`config.mk`:
```
export PLATFORM = asap7
export DESIGN_NAME = vec_accum
export DESIGN_NICKNAME = d
export VERILOG_FILES = /design/src/rtl/vec_accum_pkg.sv /design/src/rtl/add_vec.sv /design/src/rtl/vec_accum.sv
export SDC_FILE = /design/constraint.sdc
export NUM_CORES = 1
export LEC_CHECK = 0
export BUFFER_PORTS_ARGS = -buffer_cell BUFx3_ASAP7_75t_R
export CORE_MARGIN = 1
export CORE_UTILIZATION = 45
export CORNER = TC
export DETAILED_ROUTE_END_ITERATION = 8
export PLACE_DENSITY = 0.67
export SETUP_SLACK_MARGIN = 5.0
export SYNTH_ARGS = -nofsm -noshare
export SYNTH_HDL_FRONTEND = slang
export SYNTH_SLANG_ARGS = --single-unit
```
`constraint.sdc`:
```
# times in ps, capacitances in fF
create_clock -name clk -period 885 [get_ports clk]
set_input_delay 221.25 -clock clk [delete_from_list [all_inputs] [get_ports clk]]
set_output_delay 221.25 -clock clk [all_outputs]
set_load 2 [all_outputs]
```
`src/rtl/vec_accum_pkg.sv`:
```
// Shared definitions for the vector accumulator: controller states and
// the default lane format.
package vec_accum_pkg;

    typedef enum logic [1:0] {
        IDLE = 2'd0,
        ACC  = 2'd1,
        DONE = 2'd2
    } state_t;

    localparam int DEF_WIDTH     = 16;
    localparam     DEF_PRECISION = "Q8.8";

endpackage

```
`src/rtl/add_vec.sv`:
```
// Lane-wise signed vector adder. Each lane wraps independently; no carry
// crosses a lane boundary.
module add_vec
    import vec_accum_pkg::*;
#(
    parameter int DIM       = 1,
    parameter int WIDTH     = DEF_WIDTH,
    parameter     precision = DEF_PRECISION
) (
    input  logic [DIM*WIDTH-1:0] a,
    input  logic [DIM*WIDTH-1:0] b,
    output logic [DIM*WIDTH-1:0] sum
);

    function automatic logic signed [WIDTH-1:0] wrap_add(
        input logic signed [WIDTH-1:0] x,
        input logic signed [WIDTH-1:0] y
    );
        logic signed [WIDTH:0] full;
        full = {x[WIDTH-1], x} + {y[WIDTH-1], y};
        return full[WIDTH-1:0];
    endfunction

    for (genvar i = 0; i < DIM; i++) begin : g_lane
        logic signed [WIDTH-1:0] lane_a;
        logic signed [WIDTH-1:0] lane_b;
        assign lane_a = a[i*WIDTH +: WIDTH];
        assign lane_b = b[i*WIDTH +: WIDTH];
        assign sum[i*WIDTH +: WIDTH] = wrap_add(lane_a, lane_b);
    end

endmodule

```
`src/rtl/vec_accum.sv`:
```
// Vector accumulator: sums len input vectors lane by lane and presents the
// result on a valid/ready output until the consumer takes it.
module vec_accum
    import vec_accum_pkg::*;
#(
    parameter int DIM       = 1,
    parameter int WIDTH     = DEF_WIDTH,
    parameter     precision = DEF_PRECISION,
    parameter int MAX_LEN   = 16,
    localparam int LW       = $clog2(MAX_LEN + 1)
) (
    input  logic                 clk,
    input  logic                 rst_n,
    input  logic                 start,
    input  logic [LW-1:0]        len,
    input  logic                 in_valid,
    output logic                 in_ready,
    input  logic [DIM*WIDTH-1:0] in_vec,
    output logic                 out_valid,
    input  logic                 out_ready,
    output logic [DIM*WIDTH-1:0] out_vec,
    output logic                 busy
);

    state_t                 state, state_nxt;
    logic [DIM*WIDTH-1:0]   acc, acc_nxt;
    logic [DIM*WIDTH-1:0]   sum;
    logic [LW-1:0]          cnt, cnt_nxt;

    add_vec #(
        .DIM       (DIM),
        .WIDTH     (WIDTH),
        .precision (precision)
    ) u_add (
        .a   (acc),
        .b   (in_vec),
        .sum (sum)
    );

    always_ff @(posedge clk or negedge rst_n) begin
        if (!rst_n) begin
            state <= IDLE;
            acc   <= '0;
            cnt   <= '0;
        end else begin
            state <= state_nxt;
            acc   <= acc_nxt;
            cnt   <= cnt_nxt;
        end
    end

    always_comb begin
        state_nxt = state;
        acc_nxt   = acc;
        cnt_nxt   = cnt;
        unique case (state)
            IDLE: begin
                if (start) begin
                    acc_nxt = '0;
                    if (len == '0) begin
                        cnt_nxt   = '0;
                        state_nxt = DONE;
                    end else begin
                        // Over-long requests are clamped to the capacity.
                        cnt_nxt   = (len > LW'(MAX_LEN)) ? LW'(MAX_LEN) : len;
                        state_nxt = ACC;
                    end
                end
            end
            ACC: begin
                if (in_valid) begin
                    acc_nxt = sum;
                    cnt_nxt = cnt - LW'(1);
                    if (cnt == LW'(1)) begin
                        state_nxt = DONE;
                    end
                end
            end
            DONE: begin
                if (out_ready) begin
                    state_nxt = IDLE;
                end
            end
            default: state_nxt = IDLE;
        endcase
    end

    assign in_ready  = (state == ACC);
    assign out_valid = (state == DONE);
    assign out_vec   = out_valid ? acc : '0;
    assign busy      = (state != IDLE);

endmodule

```
`asap7_excerpts/config.mk`:
```
# Excerpt of asap7/config.mk
# The design's config.mk overrides what is set with ?=.
export DONT_USE_CELLS          = *x1p*_ASAP7* *xp*_ASAP7*
export DONT_USE_CELLS          += SDF* ICG*
export IO_PLACER_H             ?= M4
export IO_PLACER_V             ?= M5
export PLACE_DENSITY ?= 0.60
export MIN_ROUTING_LAYER       ?= M2
export MIN_CLK_ROUTING_LAYER   ?= M4
export MAX_ROUTING_LAYER       ?= M7
```
`asap7_excerpts/tech.lef`:
```
# Excerpt of asap7/lef/asap7_tech_1x_201209.lef
LAYER M2
  TYPE ROUTING ;
  DIRECTION HORIZONTAL ;
  WIDTH 0.018 ;
  PITCH 0.045 0.036 ;
END M2
LAYER M3
  TYPE ROUTING ;
  DIRECTION VERTICAL ;
  PITCH 0.036 ;
  WIDTH 0.018 ;
END M3
LAYER M4
  TYPE ROUTING ;
  DIRECTION HORIZONTAL ;
  PITCH 0.048 ;
  WIDTH 0.024 ;
END M4
LAYER M5
  TYPE ROUTING ;
  DIRECTION VERTICAL ;
  PITCH 0.048 ;
  WIDTH 0.024 ;
END M5
LAYER M6
  TYPE ROUTING ;
  DIRECTION HORIZONTAL ;
  PITCH 0.064 ;
  WIDTH 0.032 ;
END M6
LAYER M7
  TYPE ROUTING ;
  DIRECTION VERTICAL ;
  PITCH 0.064 ;
  WIDTH 0.032 ;
  TYPE ROUTING ;
  DIRECTION VERTICAL ;
END M7
# Excerpt of asap7/lef/asap7sc7p5t_28_R_1x_220121a.lef
SITE asap7sc7p5t
  CLASS CORE ;
  SIZE 0.054 BY 0.270 ;
END asap7sc7p5t
```
`asap7_excerpts/setRC.tcl`:
```
# Excerpt of asap7/setRC.tcl
# Resistance in kohm and capacitance in fF, per um of wire. Final timing uses extracted values instead.
set_layer_rc -layer M2 -resistance 4.62311E-02 -capacitance 1.84542E-01
set_layer_rc -layer M3 -resistance 3.63251E-02 -capacitance 1.53955E-01
set_layer_rc -layer M4 -resistance 2.03083E-02 -capacitance 1.89434E-01
set_layer_rc -layer M5 -resistance 1.93005E-02 -capacitance 1.71593E-01
set_layer_rc -layer M6 -resistance 1.18619E-02 -capacitance 1.76146E-01
set_layer_rc -layer M7 -resistance 1.25311E-02 -capacitance 1.47030E-01
set_wire_rc -signal -resistance 3.23151E-02 -capacitance 1.73323E-01
set_wire_rc -clock -resistance 5.13971E-02 -capacitance 1.44549E-01
```
`asap7_excerpts/cells.lib`:
```
/* Parts of the Liberty data used for synthesis and timing (excerpt, values as in the source).
   Cells: for some kinds of gate, the type with the most instances after synthesis (run 1). It also
   covers part of the worst setup path after synthesis (run 1). Some of that path's arcs have their
   delay table, with only the index points near the path's slews and loads. Of an arc's conditions,
   only those that set its delay on the path are kept. All files have the units and conditions of
   the first. Other cells, attributes and tables are omitted. */
/* asap7/lib/NLDM/asap7sc7p5t_AO_RVT_TT_nldm_211120.lib.gz */
library (asap7sc7p5t_AO_RVT_TT_nldm_211120) {
  delay_model : table_lookup;
  capacitive_load_unit (1,ff);
  leakage_power_unit : "1pW";
  time_unit : "1ps";
  voltage_unit : "1V";
  input_threshold_pct_fall : 50;
  input_threshold_pct_rise : 50;
  nom_temperature : 25;
  nom_voltage : 0.7;
  output_threshold_pct_fall : 50;
  output_threshold_pct_rise : 50;
  slew_lower_threshold_pct_fall : 10;
  slew_lower_threshold_pct_rise : 10;
  slew_upper_threshold_pct_fall : 90;
  slew_upper_threshold_pct_rise : 90;
  operating_conditions (PVT_0P7V_25C) {
    process : 1;
    temperature : 25;
    voltage : 0.7;
  }
  lu_table_template (delay_template_7x7_x1) {
    variable_1 : input_net_transition;
    variable_2 : total_output_net_capacitance;
  }
  cell (AO21x1_ASAP7_75t_R) {
    area : 0.08748;
    leakage_power () {
      value : 121.333;
    }
    pin (Y) {
      direction : output;
      function : "(A1 * A2) + (B)";
    }
    pin (A1) {
      direction : input;
      capacitance : 0.556025;
    }
    pin (A2) {
      direction : input;
      capacitance : 0.57002;
    }
    pin (B) {
      direction : input;
      capacitance : 0.570737;
    }
  }
  cell (AOI21x1_ASAP7_75t_R) {
    area : 0.11664;
    pin (Y) {
      direction : output;
      function : "(!A1 * !B) + (!A2 * !B)";
      timing () {
        related_pin : "B";
        timing_sense : negative_unate;
        timing_type : combinational;
        when : "(A1 * !A2)";
        cell_rise (delay_template_7x7_x1) {
          index_1 ("10, 20");
          index_2 ("0.36, 0.72, 1.44");
          values ( \
            "10.3047, 11.7541, 14.7002", \
            "13.0771, 14.8806, 17.9231" \
          );
        }
      }
    }
    pin (A1) {
      direction : input;
      capacitance : 1.11252;
    }
    pin (A2) {
      direction : input;
      capacitance : 0.963289;
    }
    pin (B) {
      direction : input;
      capacitance : 1.13437;
    }
  }
}
/* asap7/lib/NLDM/asap7sc7p5t_INVBUF_RVT_TT_nldm_220122.lib.gz */
library (asap7sc7p5t_INVBUF_RVT_TT_nldm_211120) {
  lu_table_template (delay_template_7x7_x1) {
    variable_1 : input_net_transition;
    variable_2 : total_output_net_capacitance;
  }
  cell (INVx1_ASAP7_75t_R) {
    area : 0.04374;
    leakage_power () {
      value : 51.1588;
    }
    pin (Y) {
      direction : output;
      function : "!A";
      timing () {
        related_pin : "A";
        timing_sense : negative_unate;
        timing_type : combinational;
        cell_rise (delay_template_7x7_x1) {
          index_1 ("20, 40");
          index_2 ("0.72, 1.44");
          values ( \
            "11.5932, 15.2686", \
            "15.6899, 20.6986" \
          );
        }
      }
    }
    pin (A) {
      direction : input;
      capacitance : 0.619928;
    }
  }
}
/* asap7/lib/NLDM/asap7sc7p5t_OA_RVT_TT_nldm_211120.lib.gz */
library (asap7sc7p5t_OA_RVT_TT_nldm_211120) {
  lu_table_template (delay_template_7x7_x1) {
    variable_1 : input_net_transition;
    variable_2 : total_output_net_capacitance;
  }
  cell (OA211x2_ASAP7_75t_R) {
    area : 0.11664;
    pin (Y) {
      direction : output;
      function : "(A1 * B * C) + (A2 * B * C)";
      timing () {
        related_pin : "A2";
        timing_sense : positive_unate;
        timing_type : combinational;
        cell_fall (delay_template_7x7_x1) {
          index_1 ("10, 20");
          index_2 ("1.44, 2.88, 5.76");
          values ( \
            "32.887, 36.8456, 43.1907", \
            "35.7935, 39.7477, 46.1009" \
          );
        }
      }
    }
    pin (A1) {
      direction : input;
      capacitance : 0.488092;
    }
    pin (A2) {
      direction : input;
      capacitance : 0.516908;
    }
    pin (B) {
      direction : input;
      capacitance : 0.393812;
    }
    pin (C) {
      direction : input;
      capacitance : 0.404454;
    }
  }
}
/* asap7/lib/NLDM/asap7sc7p5t_SEQ_RVT_TT_nldm_220123.lib */
library (asap7sc7p5t_SEQ_RVT_TT_nldm_220123) {
  cell (DFFASRHQNx1_ASAP7_75t_R) {
    area : 0.37908;
    leakage_power () {
      value : 288.555;
    }
    pin (QN) {
      direction : output;
      function : "IQN";
    }
    pin (CLK) {
      direction : input;
      capacitance : 0.462899;
    }
    pin (D) {
      direction : input;
      capacitance : 0.561679;
    }
    pin (RESETN) {
      direction : input;
      capacitance : 0.73979;
    }
    pin (SETN) {
      direction : input;
      capacitance : 1.07945;
    }
    ff (IQN,IQNN) {
      clear : "!SETN";
      clocked_on : "CLK";
      next_state : "!D";
      preset : "!RESETN";
    }
  }
}
/* asap7/lib/NLDM/asap7sc7p5t_SIMPLE_RVT_TT_nldm_211120.lib.gz */
library (asap7sc7p5t_SIMPLE_RVT_TT_nldm_211120) {
  lu_table_template (delay_template_7x7_x1) {
    variable_1 : input_net_transition;
    variable_2 : total_output_net_capacitance;
  }
  cell (AND2x2_ASAP7_75t_R) {
    area : 0.08748;
    pin (Y) {
      direction : output;
      function : "(A * B)";
      timing () {
        related_pin : "B";
        timing_sense : positive_unate;
        timing_type : combinational;
        cell_rise (delay_template_7x7_x1) {
          index_1 ("5, 10");
          index_2 ("1.44, 2.88");
          values ( \
            "19.3874, 22.9997", \
            "21.042, 24.6474" \
          );
        }
      }
    }
    pin (A) {
      direction : input;
      capacitance : 0.483326;
    }
    pin (B) {
      direction : input;
      capacitance : 0.526322;
    }
  }
  cell (AND3x1_ASAP7_75t_R) {
    area : 0.08748;
    leakage_power () {
      value : 100.76;
    }
    pin (Y) {
      direction : output;
      function : "(A * B * C)";
    }
    pin (A) {
      direction : input;
      capacitance : 0.589755;
    }
    pin (B) {
      direction : input;
      capacitance : 0.553015;
    }
    pin (C) {
      direction : input;
      capacitance : 0.55229;
    }
  }
  cell (FAx1_ASAP7_75t_R) {
    area : 0.20412;
    pin (CON) {
      direction : output;
      function : "(!A * !B) + (!A * !CI) + (!B * !CI)";
      timing () {
        related_pin : "CI";
        timing_sense : negative_unate;
        timing_type : combinational;
        when : "(A * !B)";
        cell_fall (delay_template_7x7_x1) {
          index_1 ("10, 20");
          index_2 ("1.44, 2.88");
          values ( \
            "20.0678, 28.4641", \
            "23.1991, 31.6901" \
          );
        }
      }
    }
    pin (SN) {
      direction : output;
      function : "(A * B * !CI) + (A * !B * CI) + (!A * B * CI) + (!A * !B * !CI)";
    }
    pin (A) {
      direction : input;
      capacitance : 1.82696;
    }
    pin (B) {
      direction : input;
      capacitance : 1.99671;
    }
    pin (CI) {
      direction : input;
      capacitance : 1.49446;
    }
  }
}
```
# Word level (Yosys, flattened, before mapping)
# Index checks and enable logic that the tools add are counted.
[op_classes]
eq_ne = 7
magnitude_cmp = 1
n_reduce_logical = 6
add_sub_neg = 2
mux = 15
[ops]
columns = ["cell", "count"]
rows = [
  ["$mux 16", 3],
  ["$pmux 16 s2", 1],
  ["$mux 5", 4],
  ["$add 16x16->16", 1],
  ["$mux 2", 5],
  ["$pmux 5 s2", 1],
  ["$pmux 2 s3", 1],
  ["$eq 5x1->1 const B", 1],
  ["$gt 5x5->1 const B", 1],
  ["$logic_not 5->1", 1],
  ["$sub 5x1->5 const B", 1],
  ["$ne 2x1->1 const B", 2],
  ["$ne 2x2->1 const B", 2],
  ["$reduce_and 4->1", 1],
  ["$reduce_bool 2->1", 2],
  ["$reduce_and 3->1", 1],
  ["$eq 2x1->1 const B", 1],
  ["$eq 2x2->1 const B", 1],
  ["$logic_not 2->1", 1],
]
[word_totals]
in_bits = 26
reg_bits = 23
wordCells = 34
output_inout_bits = 19

# Logic depth before layout (Yosys ltp)
# Gate-level depths: netlist (run 1).
[logic_depth]
word_depth = 5
mapped_depth = 11
ltp_nobuf = 11

# By module
# From an unflattened synthesis (run 1), not the netlist that was laid out.
[hier_totals]
cells_unflattened = 234
hier_area_um2 = 31.784
[modules_own_cells]
columns = ["mod", "n_inst", "area_each_um2", "seq_area_each_um2", "cells_each"]
rows = [
  ["vec_accum", 1, 18.969, 8.719, 130],
  ["add_vec", 1, 12.816, 0.000, 104],
]

# Worst setup path after synthesis (run 1)
# No wires, ideal clock.
[synth_path]
kind = "input -> register"
startpoint = "in in_vec[0]"
endpoint = "reg acc[10]"
slack_ps = 397.2
setup_time_ps = 24.8
n_path_buf = 0
t_required_ps = 860.2
stages = 10
t_arrival_ps = 463.1
cell_sequence = "AND2x2 FAx1 INVx1 MAJx2 AOI211x1 OR3x1 AND2x2 XNOR2x2 OA211x2 AOI21x1"
[synth_between]
elab_chain_cells = 3
[synth_lines]
columns = ["item", "line", "source"]
rows = [
  ["start, declared", "vec_accum.sv:18", "input logic [DIM*WIDTH-1:0] in_vec,"],
  ["$add 16x16->16", "add_vec.sv:20", "full = {x[WIDTH-1], x} + {y[WIDTH-1], y};"],
  ["$mux 16", "vec_accum.sv:71", "if (in_valid) begin"],
  ["$pmux 16 s2", "vec_accum.sv:56", "unique case (state)"],
  ["end signal, assigned", "vec_accum.sv:47", "acc <= acc_nxt;"],
  ["end, declared", "vec_accum.sv:26", "logic [DIM*WIDTH-1:0] acc, acc_nxt;"],
]
# Every way passes these cells. The select of a mux whose other input is x is not followed.
# A chain may end at the register's enable or synchronous reset.

# Worst setup path after layout (run 1)
[layout_path]
startpoint = "reg state[0]"
endpoint = "out in_ready"
[layout_between]
elab_chain_cells = 1
[layout_lines]
columns = ["item", "line", "source"]
rows = [
  ["start, declared", "vec_accum.sv:25", "state_t state, state_nxt;"],
  ["start signal, assigned", "vec_accum.sv:46", "state <= state_nxt;"],
  ["$eq 2x1->1", "vec_accum.sv:88", "assign in_ready = (state == ACC);"],
  ["end, declared", "vec_accum.sv:17", "output logic in_ready,"],
]
# Every way passes these cells.

# The excerpt's cells in the synthesized netlist (run 1)
[synth_cell_usage]
columns = ["lib_cell", "count", "total_area_um2"]
rows = [
  ["INVx1", 33, 1.443],
  ["AND3x1", 28, 2.449],
  ["DFFASRHQNx1", 23, 8.719],
  ["AO21x1", 22, 1.925],
  ["AND2x2", 17, 1.487],
  ["OA211x2", 8, 0.933],
  ["AOI21x1", 3, 0.350],
  ["FAx1", 1, 0.204],
  ["types not in the excerpt (33)", 140, 16.971],
  ["total", 275, 34.482],
]

# Cell delays on the worst setup path before layout (run 1)
# No wires, ideal clock.
[synth_path_start]
kind = "input -> register"
port_arrival_ps = 221.2
[synth_arcs]
columns = ["lib_cell", "pins", "edges", "in_slew_ps", "fanout", "load_cap_fF", "arc_delay_ps", "out_arrival_ps"]
rows = [
  ["AND2x2", "B to Y", "rise to rise", 0.0, 1, 1.49, 17.9, 239.1],
  ["FAx1", "CI to CON", "rise to fall", 12.3, 2, 1.54, 21.4, 260.5],
  ["INVx1", "A to Y", "fall to rise", 32.9, 1, 1.12, 16.8, 277.2],
  ["MAJx2", "B to Y", "rise to rise", 18.9, 2, 1.85, 29.7, 306.9],
  ["AOI211x1", "A2 to Y", "rise to fall", 14.6, 3, 1.62, 23.1, 330.1],
  ["OR3x1", "B to Y", "fall to fall", 32.2, 2, 1.50, 37.5, 367.6],
  ["AND2x2", "A to Y", "fall to fall", 17.6, 1, 0.84, 23.2, 390.8],
  ["XNOR2x2", "B to Y", "fall to fall", 8.1, 2, 1.51, 27.1, 417.9],
  ["OA211x2", "A2 to Y", "fall to fall", 12.2, 1, 1.13, 32.7, 450.6],
  ["AOI21x1", "B to Y", "fall to rise", 14.5, 1, 0.56, 12.5, 463.1],
]
[synth_path_end]
t_arrival_ps = 463.1
t_required_ps = 860.2
slack_ps = 397.2

==> results of run 1 <==
==> cell families after synthesis <==
group,Yosys count
buffers and inverters,46
other,1
xor gates and xnor gates,23
adders and majority gates,3
DFF,23
and+or+nand+nor,87
AOI/OAI and AO/OA,92
==> cell type report <==
type / count / area, sq um / area share
sequential: 23 / 8.72 / 0.214
inverter: 35 / 1.59 / 0.0390
tie: 23 / 1.01 / 0.0247
clock buffer: 4 / 0.423 / 0.0104
tap: 64 / 1.87 / 0.0458
timing repair buffer: 44 / 3.85 / 0.0945
multi-input combinational: 205 / 23.3 / 0.571
==> how the worst max path moves through the flow <==
| stage | slack [ps] | end |
|---|---|---|
| floorplan | 397 | acc[10] |
| global placement | 372 | acc[10] |
| detailed placement | 366 | acc[10] |
| CTS | 321 | in_ready |
| global route | 306 | in_ready |
| finish | 322 | in_ready |
==> critical path, cell delays in order, from the launching register on <==
cell and delay (ps):
DFFASRHQNx1 143, INVx1 65, AND2x2 51, BUFx3 27
==> routing by layer <==
| metal | global-route usage | share of wire | vias to the layer above | routed length, microns |
|---|---|---|---|---|
| M1 | - | - | 1076 | - |
| M2 | 0.187 | 0.39 | 1547 | 293 |
| M3 | 0.162 | 0.49 | 143 | 364 |
| M4 | 0.0219 | 0.087 | 24 | 65 |
| M5 | 0.0198 | 0.030 | 0 | 22 |
| M6 | 0 | 0 | 0 | 0 |
| M7 | 0 | 0 | - | 0 |
==> state kept, by name (all words and copies together), names as in the netlist <==
register,flops
cnt,5
acc,16
state,2
==> power by group through the flow <==
stage | Clock [mW] | Combinational (mW) | Sequential, mW
after CTS | 0.0187 | 0.189 | 0.0706
after global placement | 0 | 0.187 | 0.0714
final | 0.0184 | 0.189 | 0.0705
after global routing | 0.0196 | 0.198 | 0.0721
after detailed placement | 0 | 0.188 | 0.0717
after floorplan | 0 | 0.172 | 0.0640
==> cells in the mapped netlist, types with 7 or more instances <==
master,count
INVx1,33
AND3x1,28
DFFASRHQNx1,23
AO21x1,22
AND2x2,17
XNOR2x2,17
NAND2x1,14
OAI21x1,13
AO32x1,10
OA21x2,10
BUFx2,9
OA211x2,8
AO22x1,7
==> through the flow <==
stage                     utilization  power, mW
after floorplan                     -      0.236
after global placement          0.536      0.258
after detailed placement        0.536      0.260
after CTS                       0.542      0.278
after global routing            0.542      0.289
final                           0.542      0.278
==> metrics, run 1 <==
Post-DP Area 40.3 sq um; DRT Pass-1 Iters 3; setup repair bufs after CTS 0; XOR/XNOR Fraction of Synth Area 0.107; layout cell share with drive strength beyond 1 0.386; Max Fclk 1.78 GHz; clock input transition at the sequential cells of the worst setup and hold paths 44 ps; largest net degree at the start of global routing 25; most common cell after layout, fill and taps aside BUFx3; RD Place Congestion 0.583; CP required 664 ps; adder-cell share of the synthesized area 0.0135; relative slew slack 0.429; Die H 10.8 microns; Period Utilization, post-route 0.636; top-area cell type share of the netlist area 0.253; Comb pwr share 0.680; cell depth of the worst flop-to-flop path 7; hold path depth 1; # DRC 0; die area 116 sq um; commonest cells after routing, fill and taps aside BUFx3 (44), INVx1 (33), AND3x1 (28); worst setup margin 322 ps; main flop type after synthesis DFFASRHQNx1; clock share of power 0.066; Clock Path Buffers 2; Post-Synthesis Cells 275; gr ovfl total 0; sequential share of power 0.254; mapped cell area 34.5 sq um; Core Box Area 75.1 sq um; routed len/inst 1.87 microns; reg2reg setup slack 441 ps; drt total wl 744 microns; Critical Path Start state[0]; vias per cell 7.01; simple-gate share of the synthesized area 0.233; Worst-Margin Slew 183 ps; Buffers on Ports 44; first-pass GRT wire length 1.19 mm; Min-Delay Path Class reg2reg; Final Skew 5.73 ps; Resized Gates After CTS 0; fin nets 362; GRT Total Usage 0.0804; Leak 29.9 nW; CP max FO 24; maxcap violations 0; endpoint class of the critical path output pin; clock latency on the worst-skew pair 51 ps; final instance area 40.7 sq um; hold slack 61.1 ps; filler cell count 441; reg2reg end acc[13]; dominant cells by area after synthesis DFFASRHQNx1 (25%), XNOR2x2 (7.9%), AND3x1 (7.1%); Post-CTS Hold Buffers 0; leading area contributor after synthesis DFFASRHQNx1; Avg Inst Size Synth 0.125 sq um; power density over the cells 6820 nW/um^2; Layout Cells excl Fill 398; worst r2r src state[0]; outcome completed; diode count 0; critical hold path startpoint acc[14]; worst vdd ir 1.50 mV; FP Rows 32; chip width 10.8 microns; sequential share of the synthesized area 0.253; unrepaired setup endpoints after global routing no; Initial Util 0.459; Area Overhead vs Synth 18.1%; Inserted Clock Buffers 3; vias in the first global route 2585; internal power 152 uW; worst hold endpoint acc[14]; routed vias 2790; worst path arrival time 341 ps; DR iter-0 viols 60; pre-CTS setup slack 366 ps; DRT antenna net count 0; library cells used by synthesis 41; combinational family with the most area after synthesis compound AO/OA/AOI/OAI gates; CP Launch Type flop; switching part of the total 0.454; Critical Setup Path Class reg2out; FFs w/ async S/R, synth 1.00; net switching power figure 126 uW; Compound-Gate Fraction of Synth Area 0.321; DP HPWL 562 microns; clock sinks 23; CTS tree built; register bit total from synthesis 23; TNS Setup 0 ps; H-Tree Depth 1; count of final hold-check violations 0; Max Slew Vio Count 0; I/O Pins 45; Syn. warnings 1; root buffer cell BUFx2; Final min period 563 ps; placed insts 394; final setup vio count 0
No activity file was read; power rests on OpenSTA's default activity.
==> run 2: changes to the inputs <==
==> constraint.sdc (replaced) <==
# times in ps, capacitances in fF
create_clock -name clk -period 560 [get_ports clk]
set_input_delay 140 -clock clk [delete_from_list [all_inputs] [get_ports clk]]
set_output_delay 140 -clock clk [all_outputs]
set_load 2 [all_outputs]
==> metrics, run 2 (synthesized netlist as in run 1, its figures left out) <==
M3 wire length 366 microns (was 364 microns); largest net degree at the start of global routing 24 (was 25); hold slack 61.4 ps (was 61.1 ps); final instance area 40.7 sq um (about the same); Final Skew 5.12 ps (was 5.73 ps); count of final hold-check violations 0 (unchanged); CP max stage delay 95 ps (was 143 ps); Post-DP Area 40.4 sq um (was 40.3 sq um); FP Rows 32 (unchanged); vias per cell 6.92 (was 7.01); H-Tree Depth 1 (unchanged); routed vias 2760 (was 2790); maxcap violations 0 (unchanged); DRT antenna net count 0 (unchanged); Period Utilization, post-route 0.789; Layout Cells excl Fill 399 (was 398); slowest CP cell DFFASRHQNx1 (unchanged); drt total wl 734 microns (was 744 microns); max reg flops 16 (unchanged); clock sinks 23 (unchanged); Min-Delay Path Class reg2reg (unchanged); Initial Util 0.459 (unchanged); Critical Setup Path Class reg2out (unchanged); CP required 420 ps (was 664 ps); Largest Register acc (unchanged); Post-CTS Hold Buffers 0 (unchanged); Final Power 433 uW (was 278 uW); die area 116 sq um (unchanged); CP max FO 17 (was 24); first-pass GRT wire length 1.20 mm (was 1.19 mm); root buffer cell BUFx2 (unchanged); Leak 29.7 nW (was 29.9 nW); Area Overhead vs Synth 18.0% (was 18.1%); reg2reg setup slack 180 ps (was 441 ps); Max Slew Vio Count 0 (unchanged); outcome completed (unchanged); Max Used Layer M5 (unchanged); endpoint class of the critical path output pin (unchanged); DR iter-0 viols 57 (was 60); Core Box Area 75.1 sq um (unchanged); # DRC 0 (unchanged); CP Launch Type flop (unchanged); final setup vio count 0 (unchanged); M2 WL 286 microns (was 293 microns); layout cell share with drive strength beyond 1 0.388 (was 0.386); clock input transition at the sequential cells of the worst setup and hold paths 43 ps (was 44 ps); Inserted Clock Buffers 3 (unchanged); Die H 10.8 microns (unchanged); worst vdd ir 2.27 mV (was 1.50 mV); diode count 0 (unchanged); routed len/inst 1.84 microns (was 1.87 microns); vias in the first global route 2619 (was 2585); gr ovfl total 0 (unchanged); placed insts 395 (was 394); power density over the cells 10700 nW/um^2 (was 6820 nW/um^2); most common cell after layout, fill and taps aside BUFx3 (unchanged); Final min period 442 ps; clock latency on the worst-skew pair 50 ps (was 51 ps); unrepaired setup endpoints after global routing no (unchanged); TNS Setup 0 ps (unchanged); CP top delay family buffers and inverters (was flip-flops); commonest cells after routing, fill and taps aside BUFx3 (45), INVx1 (33), AND3x1 (28) (was BUFx3 (44), INVx1 (33), AND3x1 (28)); Clock Path Buffers 2 (unchanged); Worst-Margin Slew 154 ps (was 183 ps); DRT Pass-1 Iters 4 (was 3); Resized Gates After CTS 0 (unchanged); relative slew slack 0.519 (was 0.429); crit-path cells INVx1, NAND2x1, NOR2x1, BUFx3 (was INVx1, AND2x2, BUFx3); Max Fclk 2.26 GHz; RD Place Congestion 0.582 (was 0.583); setup repair bufs after CTS 0 (unchanged); Top Registers acc: 16 flops, cnt: 5 flops, state: 2 flops (unchanged); CTS tree built (unchanged); Buffers on Ports 44 (unchanged); Buf/Inv on CP 2 (unchanged); DP HPWL 561 microns (was 562 microns); fin nets 363 (was 362); I/O Pins 45 (unchanged); GRT Total Usage 0.0804 (about the same); M4 wire length 66 microns (was 65 microns); worst path arrival time 302 ps (was 341 ps); chip width 10.8 microns (unchanged)
-- run 2: changes by cell type in the layout (fill, tap and decap cells not counted), sizes merged --
cell,before,now
BUF,48,49
-- run 2: worst paths after layout --
path / from / endpoint / depth (start not counted)
setup / recovery: state[1] / out_vec[15] / 4
hold / removal: acc[14] / acc[14] / 1
setup reg to reg: state[0] / acc[13] / 7
hold reg to reg: acc[14] / acc[14] / 1
max in group asynchronous: rst_n / state[1] / 1
min in group asynchronous: rst_n / acc[8] / 1
-- run 2: worst reg2reg max path, delay by kind of cell, from the launching register on --
family | cells | stage delay [ps]
AO/OA/AOI/OAI | 2 | 44
buffers and inverters | 1 | 53
flip-flops | 1 | 101
AND/OR/NAND/NOR | 4 | 172
-- run 2: final cells by class --
cell class,instances,area (sq um)
multi-input cells,205,23.3
flip-flops and latches,23,8.72
fillers,430,34.4
repair buffers,45,3.94
well taps,64,1.87
tie cells,23,1.01
clock buffers,4,0.292
inverters,35,1.59
-- run 2: stage by stage --
| stage | setup WS, ps | utilization |
|---|---|---|
| 2_1_floorplan | 153 | - |
| 3_3_place_gp | 127 | 0.538 |
| 3_5_place_dp | 124 | 0.538 |
| 4_1_cts | 117 | 0.542 |
| 5_1_grt | 103 | 0.542 |
| 6_report | 118 | 0.542 |
-- run 2: power by group --
group          internal, mW  switching, mW
clock network       0.00733         0.0156
logic                 0.150          0.153
registers            0.0774         0.0295
total                 0.235          0.198
-- run 2: metal layers --
layer  global-route usage  up-vias
M2                  0.188     1514
M7                      0        -
M3                  0.164      149
M1                      -     1078
M5                 0.0168        0
M4                 0.0208       19
M6                      0        0
